--- src/rtl/filter_pkg.sv ---
// Shared defaults and state encoding for the 3x3 filter window sequencer.
package filter_pkg;
  localparam int IMG_W = 64;
  localparam int IMG_H = 64;
  localparam int PAD_W = IMG_W + 2;
  localparam int AW    = 7;

  typedef enum logic [1:0] {IDLE, RUN, LAST} state_t;
endpackage

--- src/rtl/filter_scan_counter.sv ---
// Raster row/column counter over the padded frame; column wraps into the next row with no bubble.
module filter_scan_counter #(
  parameter int PAD_W = 66,
  parameter int ROWS  = 64,
  parameter int AW    = 7
) (
  input  logic          clk,
  input  logic          rst_n,
  input  logic          en,
  output logic [AW-1:0] row,
  output logic [AW-1:0] col,
  output logic          last_col,
  output logic          last_row
);
  assign last_col = (col == AW'(PAD_W - 1));
  assign last_row = (row == AW'(ROWS - 1));

  always_ff @(posedge clk or negedge rst_n) begin
    if (!rst_n) begin
      row <= '0;
      col <= '0;
    end else if (en) begin
      if (last_col) begin
        col <= '0;
        row <= last_row ? '0 : row + AW'(1);
      end else begin
        col <= col + AW'(1);
      end
    end
  end
endmodule

--- src/rtl/filter_window_sequencer.sv ---
// Drives column reads over the padded frame, shifts returned columns into the window
// and presents one result per completed 3x3 window under a valid/ready handshake.
module filter_window_sequencer #(
  parameter int IMG_W = filter_pkg::IMG_W,
  parameter int IMG_H = filter_pkg::IMG_H,
  parameter int AW    = filter_pkg::AW
) (
  input  logic          clk,
  input  logic          rst_n,
  input  logic          en,
  output logic          mem_rd,
  output logic [AW-1:0] mem_row,
  output logic [AW-1:0] mem_col,
  output logic          win_shift,
  output logic          out_valid,
  input  logic          out_ready,
  output logic [AW-1:0] out_row,
  output logic [AW-1:0] out_col,
  output logic          busy,
  output logic          done
);
  import filter_pkg::*;

  localparam int PAD_W = IMG_W + 2;

  state_t        state;
  logic          advance, last_col, last_row, final_hs;
  logic          pend;
  logic [AW-1:0] pend_col, pend_row;

  // Whole pipe moves only when the result register is free or being drained.
  assign advance   = !out_valid | out_ready;
  assign mem_rd    = (state == RUN) & advance;
  assign win_shift = pend & advance;
  assign final_hs  = (state == LAST) & out_valid & out_ready & !pend;

  filter_scan_counter #(.PAD_W(PAD_W), .ROWS(IMG_H), .AW(AW)) u_scan (
    .clk      (clk),
    .rst_n    (rst_n),
    .en       (mem_rd),
    .row      (mem_row),
    .col      (mem_col),
    .last_col (last_col),
    .last_row (last_row)
  );

  always_ff @(posedge clk or negedge rst_n) begin
    if (!rst_n) begin
      state     <= IDLE;
      busy      <= 1'b0;
      done      <= 1'b0;
      pend      <= 1'b0;
      pend_col  <= '0;
      pend_row  <= '0;
      out_valid <= 1'b0;
      out_row   <= '0;
      out_col   <= '0;
    end else begin
      done <= 1'b0;
      case (state)
        IDLE: if (en) begin
          state <= RUN;
          busy  <= 1'b1;
        end
        RUN:  if (mem_rd && last_col && last_row) state <= LAST;
        LAST: if (final_hs) begin
          state <= IDLE;
          busy  <= 1'b0;
          done  <= 1'b1;
        end
        default: state <= IDLE;
      endcase

      // The pending tag names the column the memory is presenting this cycle.
      if (mem_rd) begin
        pend     <= 1'b1;
        pend_col <= mem_col;
        pend_row <= mem_row;
      end else if (win_shift) begin
        pend <= 1'b0;
      end

      // Columns 0 and 1 of each row only prime the window; column c completes window c-2.
      if (win_shift) begin
        if (pend_col >= AW'(2)) begin
          out_valid <= 1'b1;
          out_row   <= pend_row;
          out_col   <= pend_col - AW'(2);
        end else begin
          out_valid <= 1'b0;
        end
      end else if (out_ready) begin
        out_valid <= 1'b0;
      end
    end
  end
endmodule
--- config.mk ---
export PLATFORM = asap7
export DESIGN_NAME = filter_window_sequencer
export DESIGN_NICKNAME = d
export VERILOG_FILES = /design/src/rtl/filter_pkg.sv /design/src/rtl/filter_scan_counter.sv /design/src/rtl/filter_window_sequencer.sv
export SDC_FILE = /design/constraint.sdc
export NUM_CORES = 1
export LEC_CHECK = 0
export BUFFER_PORTS_ARGS = -buffer_cell BUFx3_ASAP7_75t_R
export CORE_ASPECT_RATIO = 1.2
export CORE_MARGIN = 2
export CORE_UTILIZATION = 45
export CORNER = BC
export CTS_CLUSTER_SIZE = 10
export DETAILED_ROUTE_END_ITERATION = 10
export PLACE_DENSITY = 0.73
export SKIP_LAST_GASP = 1
export SLEW_MARGIN = 20
export SYNTH_ARGS = -nofsm -noshare
export SYNTH_HDL_FRONTEND = slang
export SYNTH_SLANG_ARGS = --single-unit
--- constraint.sdc ---
# times in ps, capacitances in fF
create_clock -name clk -period 195 [get_ports clk]
set_input_delay 39 -clock clk [delete_from_list [all_inputs] [get_ports clk]]
set_output_delay 39 -clock clk [all_outputs]
set_load 1 [all_outputs]
---- Word level (Yosys, flattened, before mapping) ----
Index checks and enable logic that the tools add are counted.
word-level totals
  memories ................................ 0
  flip-flop bits (word level) ............. 48
  ROM bits ................................ 0
  latch bits .............................. 0
  memory bits (writable) .................. 0
cells by class
  bitwise gates (word level) .............. 6
  divide/modulo/power cells ............... 0
  add/sub/neg operators ................... 3
  shift-type cells ........................ 0
  $lt $le $gt $ge ......................... 1
  multipliers ............................. 0
  reductions and logical operators ........ 12
  eq/ne operators ......................... 7
  multiplexer cells ....................... 16
operator list
  cell                                                               number
  adder 7 x 1 -> 7 bit, second input constant                        2
  2-to-1 mux 7 bit                                                   2
  2-to-1 mux 1 bit                                                   9
  equality test 7 x 6 -> 1 bit, second input constant                1
  equality test 7 bit, second input constant                         1
  greater-or-equal comparator 7 x 2 -> 1 bit, second input constant  1
  subtractor 7 x 2 -> 7 bit, second input constant                   1
  2-to-1 mux 2 bit                                                   3
  case mux 2 bit (3 select lines)                                    1
  AND reduction 3 bit                                                2
  nonzero test 2 bit                                                 3
  AND 1 bit                                                          5
  inequality test 2 bit, second input constant                       2
  AND reduction 2 bit                                                2
  equality test 2 x 1 -> 1 bit, second input constant                1
  equality test 2 bit, second input constant                         1
  logical AND 1 bit                                                  2
  zero test 1 bit                                                    2
  zero test 2 bit                                                    1
  inequality test 2 x 1 -> 1 bit, second input constant              1
  case mux 1 bit (2 select lines)                                    1
  bitwise OR 1 bit                                                   1

---- Depth between registers and ports, before layout ----
Gate-level depths: netlist of the first run.
  depth after elaboration ................. 7
  depth in mapped cells ................... 6
  depth with buffers taken out ............ 5

---- Modules after synthesis ----
From an unflattened synthesis of the first run, not the netlist that was laid out.
second synthesis, totals
  cells, all modules ...................... 216
  area total of the unflattened synthesis .. 32.820 um2
modules (own cells, without submodules)
  module                   instances  area an instance (um2)  cells an instance  sequential area each (um2)
  filter_window_sequencer  1          22.526                  148                12.889
  filter_scan_counter      1          10.293                  68                 5.307

---- Worst setup path after synthesis of the first run ----
No wires, ideal clock.
  path kind ............................... register to register
  from .................................... register out_valid
  to ...................................... register pend_col[1]
  data required time ...................... 180.3 ps
  clock period less this slack ............ 174.3 ps
  path slack .............................. 20.7 ps
  arrival time ............................ 159.7 ps
  stages on the path, launching flop included .. 7
  path buffers ............................ 2
  cells stage by stage .................... DFFASRHQNx1 > NOR2x2 > OR3x1 > BUFx3 > BUFx2 > NAND2x1 > OA21x2
between the ends
  word-level cells in the longest chain between the ends .. 3
ends and longest elaborated chain
  what                    line                           text
  start, declared         filter_window_sequencer.sv:15  output logic out_valid,
  start signal, assigned  filter_window_sequencer.sv:55  out_valid <= 1'b0;
  start signal, assigned  filter_window_sequencer.sv:86  out_valid <= 1'b1;
  start signal, assigned  filter_window_sequencer.sv:90  out_valid <= 1'b0;
  zero test 1 bit         filter_window_sequencer.sv:32  assign advance = !out_valid | out_ready;
  bitwise OR 1 bit        filter_window_sequencer.sv:32
  AND 1 bit               filter_window_sequencer.sv:33  assign mem_rd = (state == RUN) & advance;
  end signal, assigned    filter_window_sequencer.sv:77  pend_col <= mem_col;
  end, declared           filter_window_sequencer.sv:29  logic [AW-1:0] pend_col, pend_row;
No other way between the ends.
A chain may end at the register's enable or synchronous reset.

---- Worst setup path after layout of the first run ----
  from .................................... register out_valid
  to ...................................... output win_shift
between the ends
  word-level cells in the longest chain between the ends .. 3
ends and longest elaborated chain
  what              line                           text
  zero test 1 bit   filter_window_sequencer.sv:32
  bitwise OR 1 bit  filter_window_sequencer.sv:32
  AND 1 bit         filter_window_sequencer.sv:34  assign win_shift = pend & advance;
  end, declared     filter_window_sequencer.sv:14  output logic win_shift,
No other way between the ends.

==> out/metrics.csv, run 1 <==
stage;metric;value;unit
cts;cts-root-buf;BUFx2;
worst_hold_path;hp-class;input pin to async pin;
drt;viasPerCell;5.56;
critical_path;cp-end-kind;output pin;
floorplanning;die_area;158;µm²
critical_path;start_kind;register;
sta;final_max_slew_viol_count;0;
drt;initialDrtViolationCount;76;
final_layout;final_util;0.598;
drt;drt-wirelength-per-cell;1.46;µm
floorplanning;start_util;0.464;
drt;drt-pass1-iter-count;2;
placed_design;gp_congestion;0.528;
floorplanning;num_rows;34;
power;power_density;39300;nW/µm²
critical_path;path_max_fanout;3;
cts;cts_tree;done;
placed_design;portBuffers;36;
cts;clock_sinks;48;
drt;ant_nets;0;
sta;setup_viol;1;
placed_design;hpwl;416;µm
final_layout;nFillCells;375;
critical_path;critPathKind;register to output pin;
power;power.total;1.67;mW
drt;wirelength;553;µm
logic_synthesis;netlist_instances;209;
drt;num_vias;2109;
sta;rsz0062_at_grt;yes;
global_routing;overflow;0;
floorplanning;core;70.9;µm²
sta;hold_viol_final;0;
critical_path;cp.required;156;ps
final_layout;fin_cells;379;
sta;fmaxAchievable;5.12;GHz
final_layout;nets;314;
global_routing;grt_pass1_wl;930;µm
placed_design;dp_cells;365;
logic_synthesis;synth.avg_cell_area;0.157;µm²
cts;path_clk_slew;29;ps
global_routing;track_usage;0.0447;
global_routing;grt_pass1_vias;1914;
logic_synthesis;yosysSeqAreaShare;0.553;
sta;finClkSkew;3.82;ps
critical_path;worstPathArrival;156;ps
floorplanning;die_h;13.4;µm
floorplanning;io_pins;37;
sta;timing.final.crit_period;195;ps
sta;relSlewSlack;0.604;
job;drv_cap;0;
logic_synthesis;yosys.area.top_type_share;0.553;
final_layout;drive_gt1_frac;0.379;
cts;numCtsBuffers;5;
logic_synthesis;synthTopCellsByArea;DFFASRHQNx1 (55%), OA21x2 (7.8%), NAND2x1 (6.9%), XNOR2x2 (5.4%), INVx1 (4.8%);
logic_synthesis;yosys_warnings;1;
floorplanning;die_x;11.8;µm
drt;drc;0;
cts;clock_latency;40;ps
final_layout;antenna_cells;0;
final_layout;syn_to_final_growth;28.9;%
cts;htreeDepth;2;
sta;worst_pin_slew;127;ps
logic_synthesis;synth_cell_types;29;
sta;finalCritPeriodShare;1.00;
power;power_leakage;20.7;nW
sta;fin_ws;-0.324;ps
run_status;violations;setup timing;
global_routing;grt_max_degree;49;
placed_design;dpl_worst_slack;14.4;ps
final_layout;final_cell_mix;DFFASRHQNx1 (48), TIEHIx1 (48), BUFx3 (48);
logic_synthesis;ys_ff_latch;48;
cts;cts_buffer_depth;2;
run_status;status;finished, violations left;
critical_path;rrSetupSlack;7;ps
logic_synthesis;synth_area;32.9;µm²
logic_synthesis;yosys.area.top_type;DFFASRHQNx1;
power;peakVddDrop;0.00719;V
-- cell type report --
class / instances / area, µm² / share of cell area
Timing Repair Buffer: 54 / 5.23 / 0.123
Multi-Input combinational cell: 116 / 12.5 / 0.294
Sequential cell: 48 / 18.2 / 0.429
Clock buffer: 8 / 0.685 / 0.0162
Tie cell: 48 / 2.10 / 0.0495
Tap cell: 68 / 1.98 / 0.0468
Inverter: 37 / 1.72 / 0.0406
-- kinds of logic after synthesis --
family                 count (synthesis)  share of synthesized area
AO/OA/AOI/OAI                         44                      0.144
XOR/XNOR                              12                     0.0590
buffers and inverters                 44                     0.0696
flip-flops                            48                      0.553
other                                  1                    0.00133
AND/OR/NAND/NOR                       60                      0.173
-- cell usage after synthesis --
cell type,instances
AND2x2,8
AND3x1,3
AND4x1,1
AND5x2,1
AO21x1,6
AO21x2,2
AO22x1,1
AOI211x1,1
AOI21x1,1
AOI221x1,1
BUFx2,3
BUFx3,3
BUFx6f,1
DFFASRHQNx1,48
INVx1,36
INVx4,1
NAND2x1,26
NOR2x1,1
NOR2x2,1
OA211x2,1
OA21x2,25
OAI21x1,6
OR2x2,3
OR3x1,8
OR4x1,4
OR5x1,4
TIEHIx1,1
XNOR2x1,1
XNOR2x2,11
-- where the power goes --
| group | internal [mW] | switching [mW] | total (mW) | leakage [nW] |
|---|---|---|---|---|
| logic | 0.467 | 0.329 | 0.796 | 14.6 |
| registers | 0.575 | 0.114 | 0.689 | 5.73 |
| clock network | 0.0710 | 0.111 | 0.182 | 0.457 |
| total | 1.11 | 0.554 | 1.67 | 20.7 |
-- worst paths after layout --
check                           startpoint             to  cells after the start
min in group clk                        en           busy                      3
worst max-delay path             out_valid      win_shift                      5
worst min register to register  out_col[6]     out_col[6]                      1
worst min-delay path                 rst_n    pend_col[1]                      2
max in group asynchronous            rst_n  u_scan.row[6]                      2
worst max register to register   out_valid  u_scan.row[3]                      6
-- worst max-delay path, stage by stage, from the launching register on --
cell,delay (ps)
DFFASRHQNx1,53
NOR2x2,12
BUFx6f,14
OR2x6,19
INVx4,6
BUFx6f,11
-- state kept, by name, summed over array words and instances, names as in the netlist --
name,flops
done,1
u_scan.row,7
pend_row,7
out_row,7
state,2
busy,1
out_col,7
out_valid,1
pend,1
u_scan.col,7
pend_col,7
-- repair_timing --
action                                  4_1_cts  5_1_grt
gates resized for setup                       9        4
endpoints found under the setup margin        2        9
setup buffers                                 5        0
pin swaps                                     2        2
hold buffers                                  0        1
hold endpoints to repair                      0        1
-- metrics by stage --
stage          setup TNS, ps  hold WS (ps)  cell area (µm²)
2_1_floorplan              0          22.1             34.9
3_3_place_gp               0          38.1             40.6
3_5_place_dp               0          38.3             40.6
4_1_cts                -1.56          9.88             42.0
5_1_grt                -14.8          14.2             42.4
6_report              -0.324          11.9             42.4
-- per-layer routing --
| layer | global-route usage | wire, µm |
|---|---|---|
| M7 | 0 | 0 |
| M6 | 0 | 0 |
| M5 | 0.0126 | 17 |
| M4 | 0.0208 | 47 |
| M3 | 0.0876 | 282 |
| M2 | 0.0981 | 205 |
Note: power is estimated with default switching activity, not from simulation.
==> run 2: changes to the inputs <==
CAP_MARGIN = 20   (was unset)
clock period = 180 ps   (was 195 ps; I/O delays follow)
==> run 2 against run 1 <==
  * The flow still finishes with violations (setup timing)
  * Sequential power is 8.7% higher
  * Register-to-register slack worse by 13 ps
  * Worst hold slack worse by 11 ps
  * Critical path type unchanged
  * Largest cell class unchanged
==> out/metrics.csv, run 2 (synthesis gave the netlist of run 1 again) <==
stage;metric;value;unit;change
global_routing;grt_pass1_wl;935;µm;+0.54%
cts;cts-root-buf;BUFx2;;
critical_path;cp.required;144;ps;-12 ps
final_layout;antenna_cells;0;;unchanged
sta;timing.final.crit_period;194;ps;
power;power_density;43000;nW/µm²;+9.2%
cts;numCtsBuffers;5;;unchanged
placed_design;dp_cells;369;;+1.1%
drt;initialDrtViolationCount;38;;-50%
critical_path;start_kind;register;;
floorplanning;die_area;158;µm²;unchanged
global_routing;overflow;0;;unchanged
global_routing;grt_max_degree;49;;unchanged
drt;ant_nets;0;;unchanged
cts;clock_sinks;48;;unchanged
run_status;status;finished, violations left;;
floorplanning;core;70.9;µm²;unchanged
final_layout;nets;324;;+3.2%
sta;worst_pin_slew;115;ps;-11.9 ps
cts;cts_tree;done;;
sta;hold_viol_final;0;;unchanged
floorplanning;io_pins;37;;unchanged
final_layout;multi_input_area;13.0;µm²;+4.7%
sta;fin_ws;-14.2;ps;-13.9 ps
final_layout;final_common_cell;BUFx3;;
sta;relSlewSlack;0.641;;+0.0372
placed_design;gp_congestion;0.530;;+0.36%
power;power_leakage;22.6;nW;+9.1%
floorplanning;die_x;11.8;µm;unchanged
final_layout;syn_to_final_growth;34.6;%;
sta;finalCritPeriodShare;1.08;;
critical_path;path_max_fanout;2;;-1
final_layout;nFillCells;372;;-0.80%
drt;drc;0;;unchanged
cts;cts_buffer_depth;2;;unchanged
critical_path;critPathKind;register to output pin;;
cts;holdBufCountCts;0;;unchanged
global_routing;track_usage;0.0453;;+0.000577
critical_path;worstPathArrival;158;ps;+2 ps
sta;setup_viol;17;;+16
placed_design;hpwl;423;µm;+1.8%
drt;num_vias;2128;;+0.90%
run_status;violations;setup timing;;
drt;drt-pass1-iter-count;2;;unchanged
power;power.total;1.90;mW;+14%
cts;clock_latency;42;ps;+2 ps
drt;viasPerCell;5.47;;-1.7%
placed_design;portBuffers;36;;unchanged
floorplanning;die_h;13.4;µm;unchanged
final_layout;seq_area;18.2;µm²;unchanged
job;drv_cap;0;;unchanged
worst_hold_path;hp-class;input pin to async pin;;
floorplanning;num_rows;34;;unchanged
sta;final_max_slew_viol_count;0;;unchanged
final_layout;final_cell_mix;BUFx3 (55), DFFASRHQNx1 (48), TIEHIx1 (48);;
critical_path;cp-end-kind;output pin;;
cts;htreeDepth;2;;unchanged
drt;wirelength;571;µm;+3.3%
power;peakVddDrop;0.00957;V;+33%
final_layout;drive_gt1_frac;0.433;;+0.0536
drt;drt-wirelength-per-cell;1.47;µm;+0.60%
cts;path_clk_slew;33;ps;+3 ps
final_layout;fin_cells;389;;+2.6%
sta;finClkSkew;4.44;ps;+0.615 ps
sta;fmaxAchievable;5.15;GHz;
global_routing;grt_pass1_vias;1851;;-3.3%
floorplanning;start_util;0.464;;unchanged
sta;rsz0062_at_grt;yes;;
placed_design;dpl_worst_slack;1.76;ps;-12.7 ps
run 2: cell type report:
cell class / instances / area share
Multi-Input combinational cell: 116 / 0.295
Clock buffer: 7 / 0.0161
Sequential cell: 48 / 0.411
Tap cell: 68 / 0.0448
Tie cell: 48 / 0.0474
Clock inverter: 1 / 0.00165
Inverter: 37 / 0.0392
Timing Repair Buffer: 64 / 0.145
run 2: critical path, cell delays in order, from the launching register on:
cell and delay, ps:
DFFASRHQNx1 53, NOR2x2 12, BUFx6f 14, OR2x6 19, INVx4 6, BUFx6f 11
run 2: what timing repair did:
item,in CTS,in global routing
resized for setup,10,19
cloned,1,1
endpoints found under the setup margin,6,25
setup buffers,7,3
pin swaps,4,7
run 2: layer usage:
layer,track usage,wire length [µm]
M5,0.0138,20
M4,0.0177,45
M6,0,0
M2,0.100,215
M3,0.0897,289
M7,0,0
run 2: power breakdown:
group	switching (mW)	total [mW]	leakage [nW]	internal [mW]
Clock	0.130	0.222	0.571	0.0912
Combinational	0.382	0.931	16.3	0.549
Sequential	0.126	0.749	5.73	0.623
Total	0.639	1.90	22.6	1.26
run 2: stage by stage:
step                      hold WS, ps  cell area [µm²]  utilization  TNS [ps]
after floorplan                  19.1             34.9            -         0
after global placement           38.1             41.0        0.579         0
after detailed placement         38.7             41.0        0.579         0
after CTS                        5.99             42.9        0.606     -66.1
after global routing             1.47             44.3        0.625      -162
final                           0.761             44.3        0.625     -69.9
run 2: worst paths after layout:
| check | startpoint | to | slack [ps] | cells after the start |
|---|---|---|---|---|
| hold reg to reg | out_col[6] | out_col[6] | 39 | 1 |
| setup / recovery | out_valid | win_shift | -14 | 5 |
| setup reg to reg | out_valid | u_scan.row[3] | -7 | 6 |
| min in group clk | en | busy | 13 | 3 |
| hold / removal | rst_n | out_col[2] | 0.8 | 1 |
| max in group asynchronous | rst_n | u_scan.row[2] | 145 | 1 |
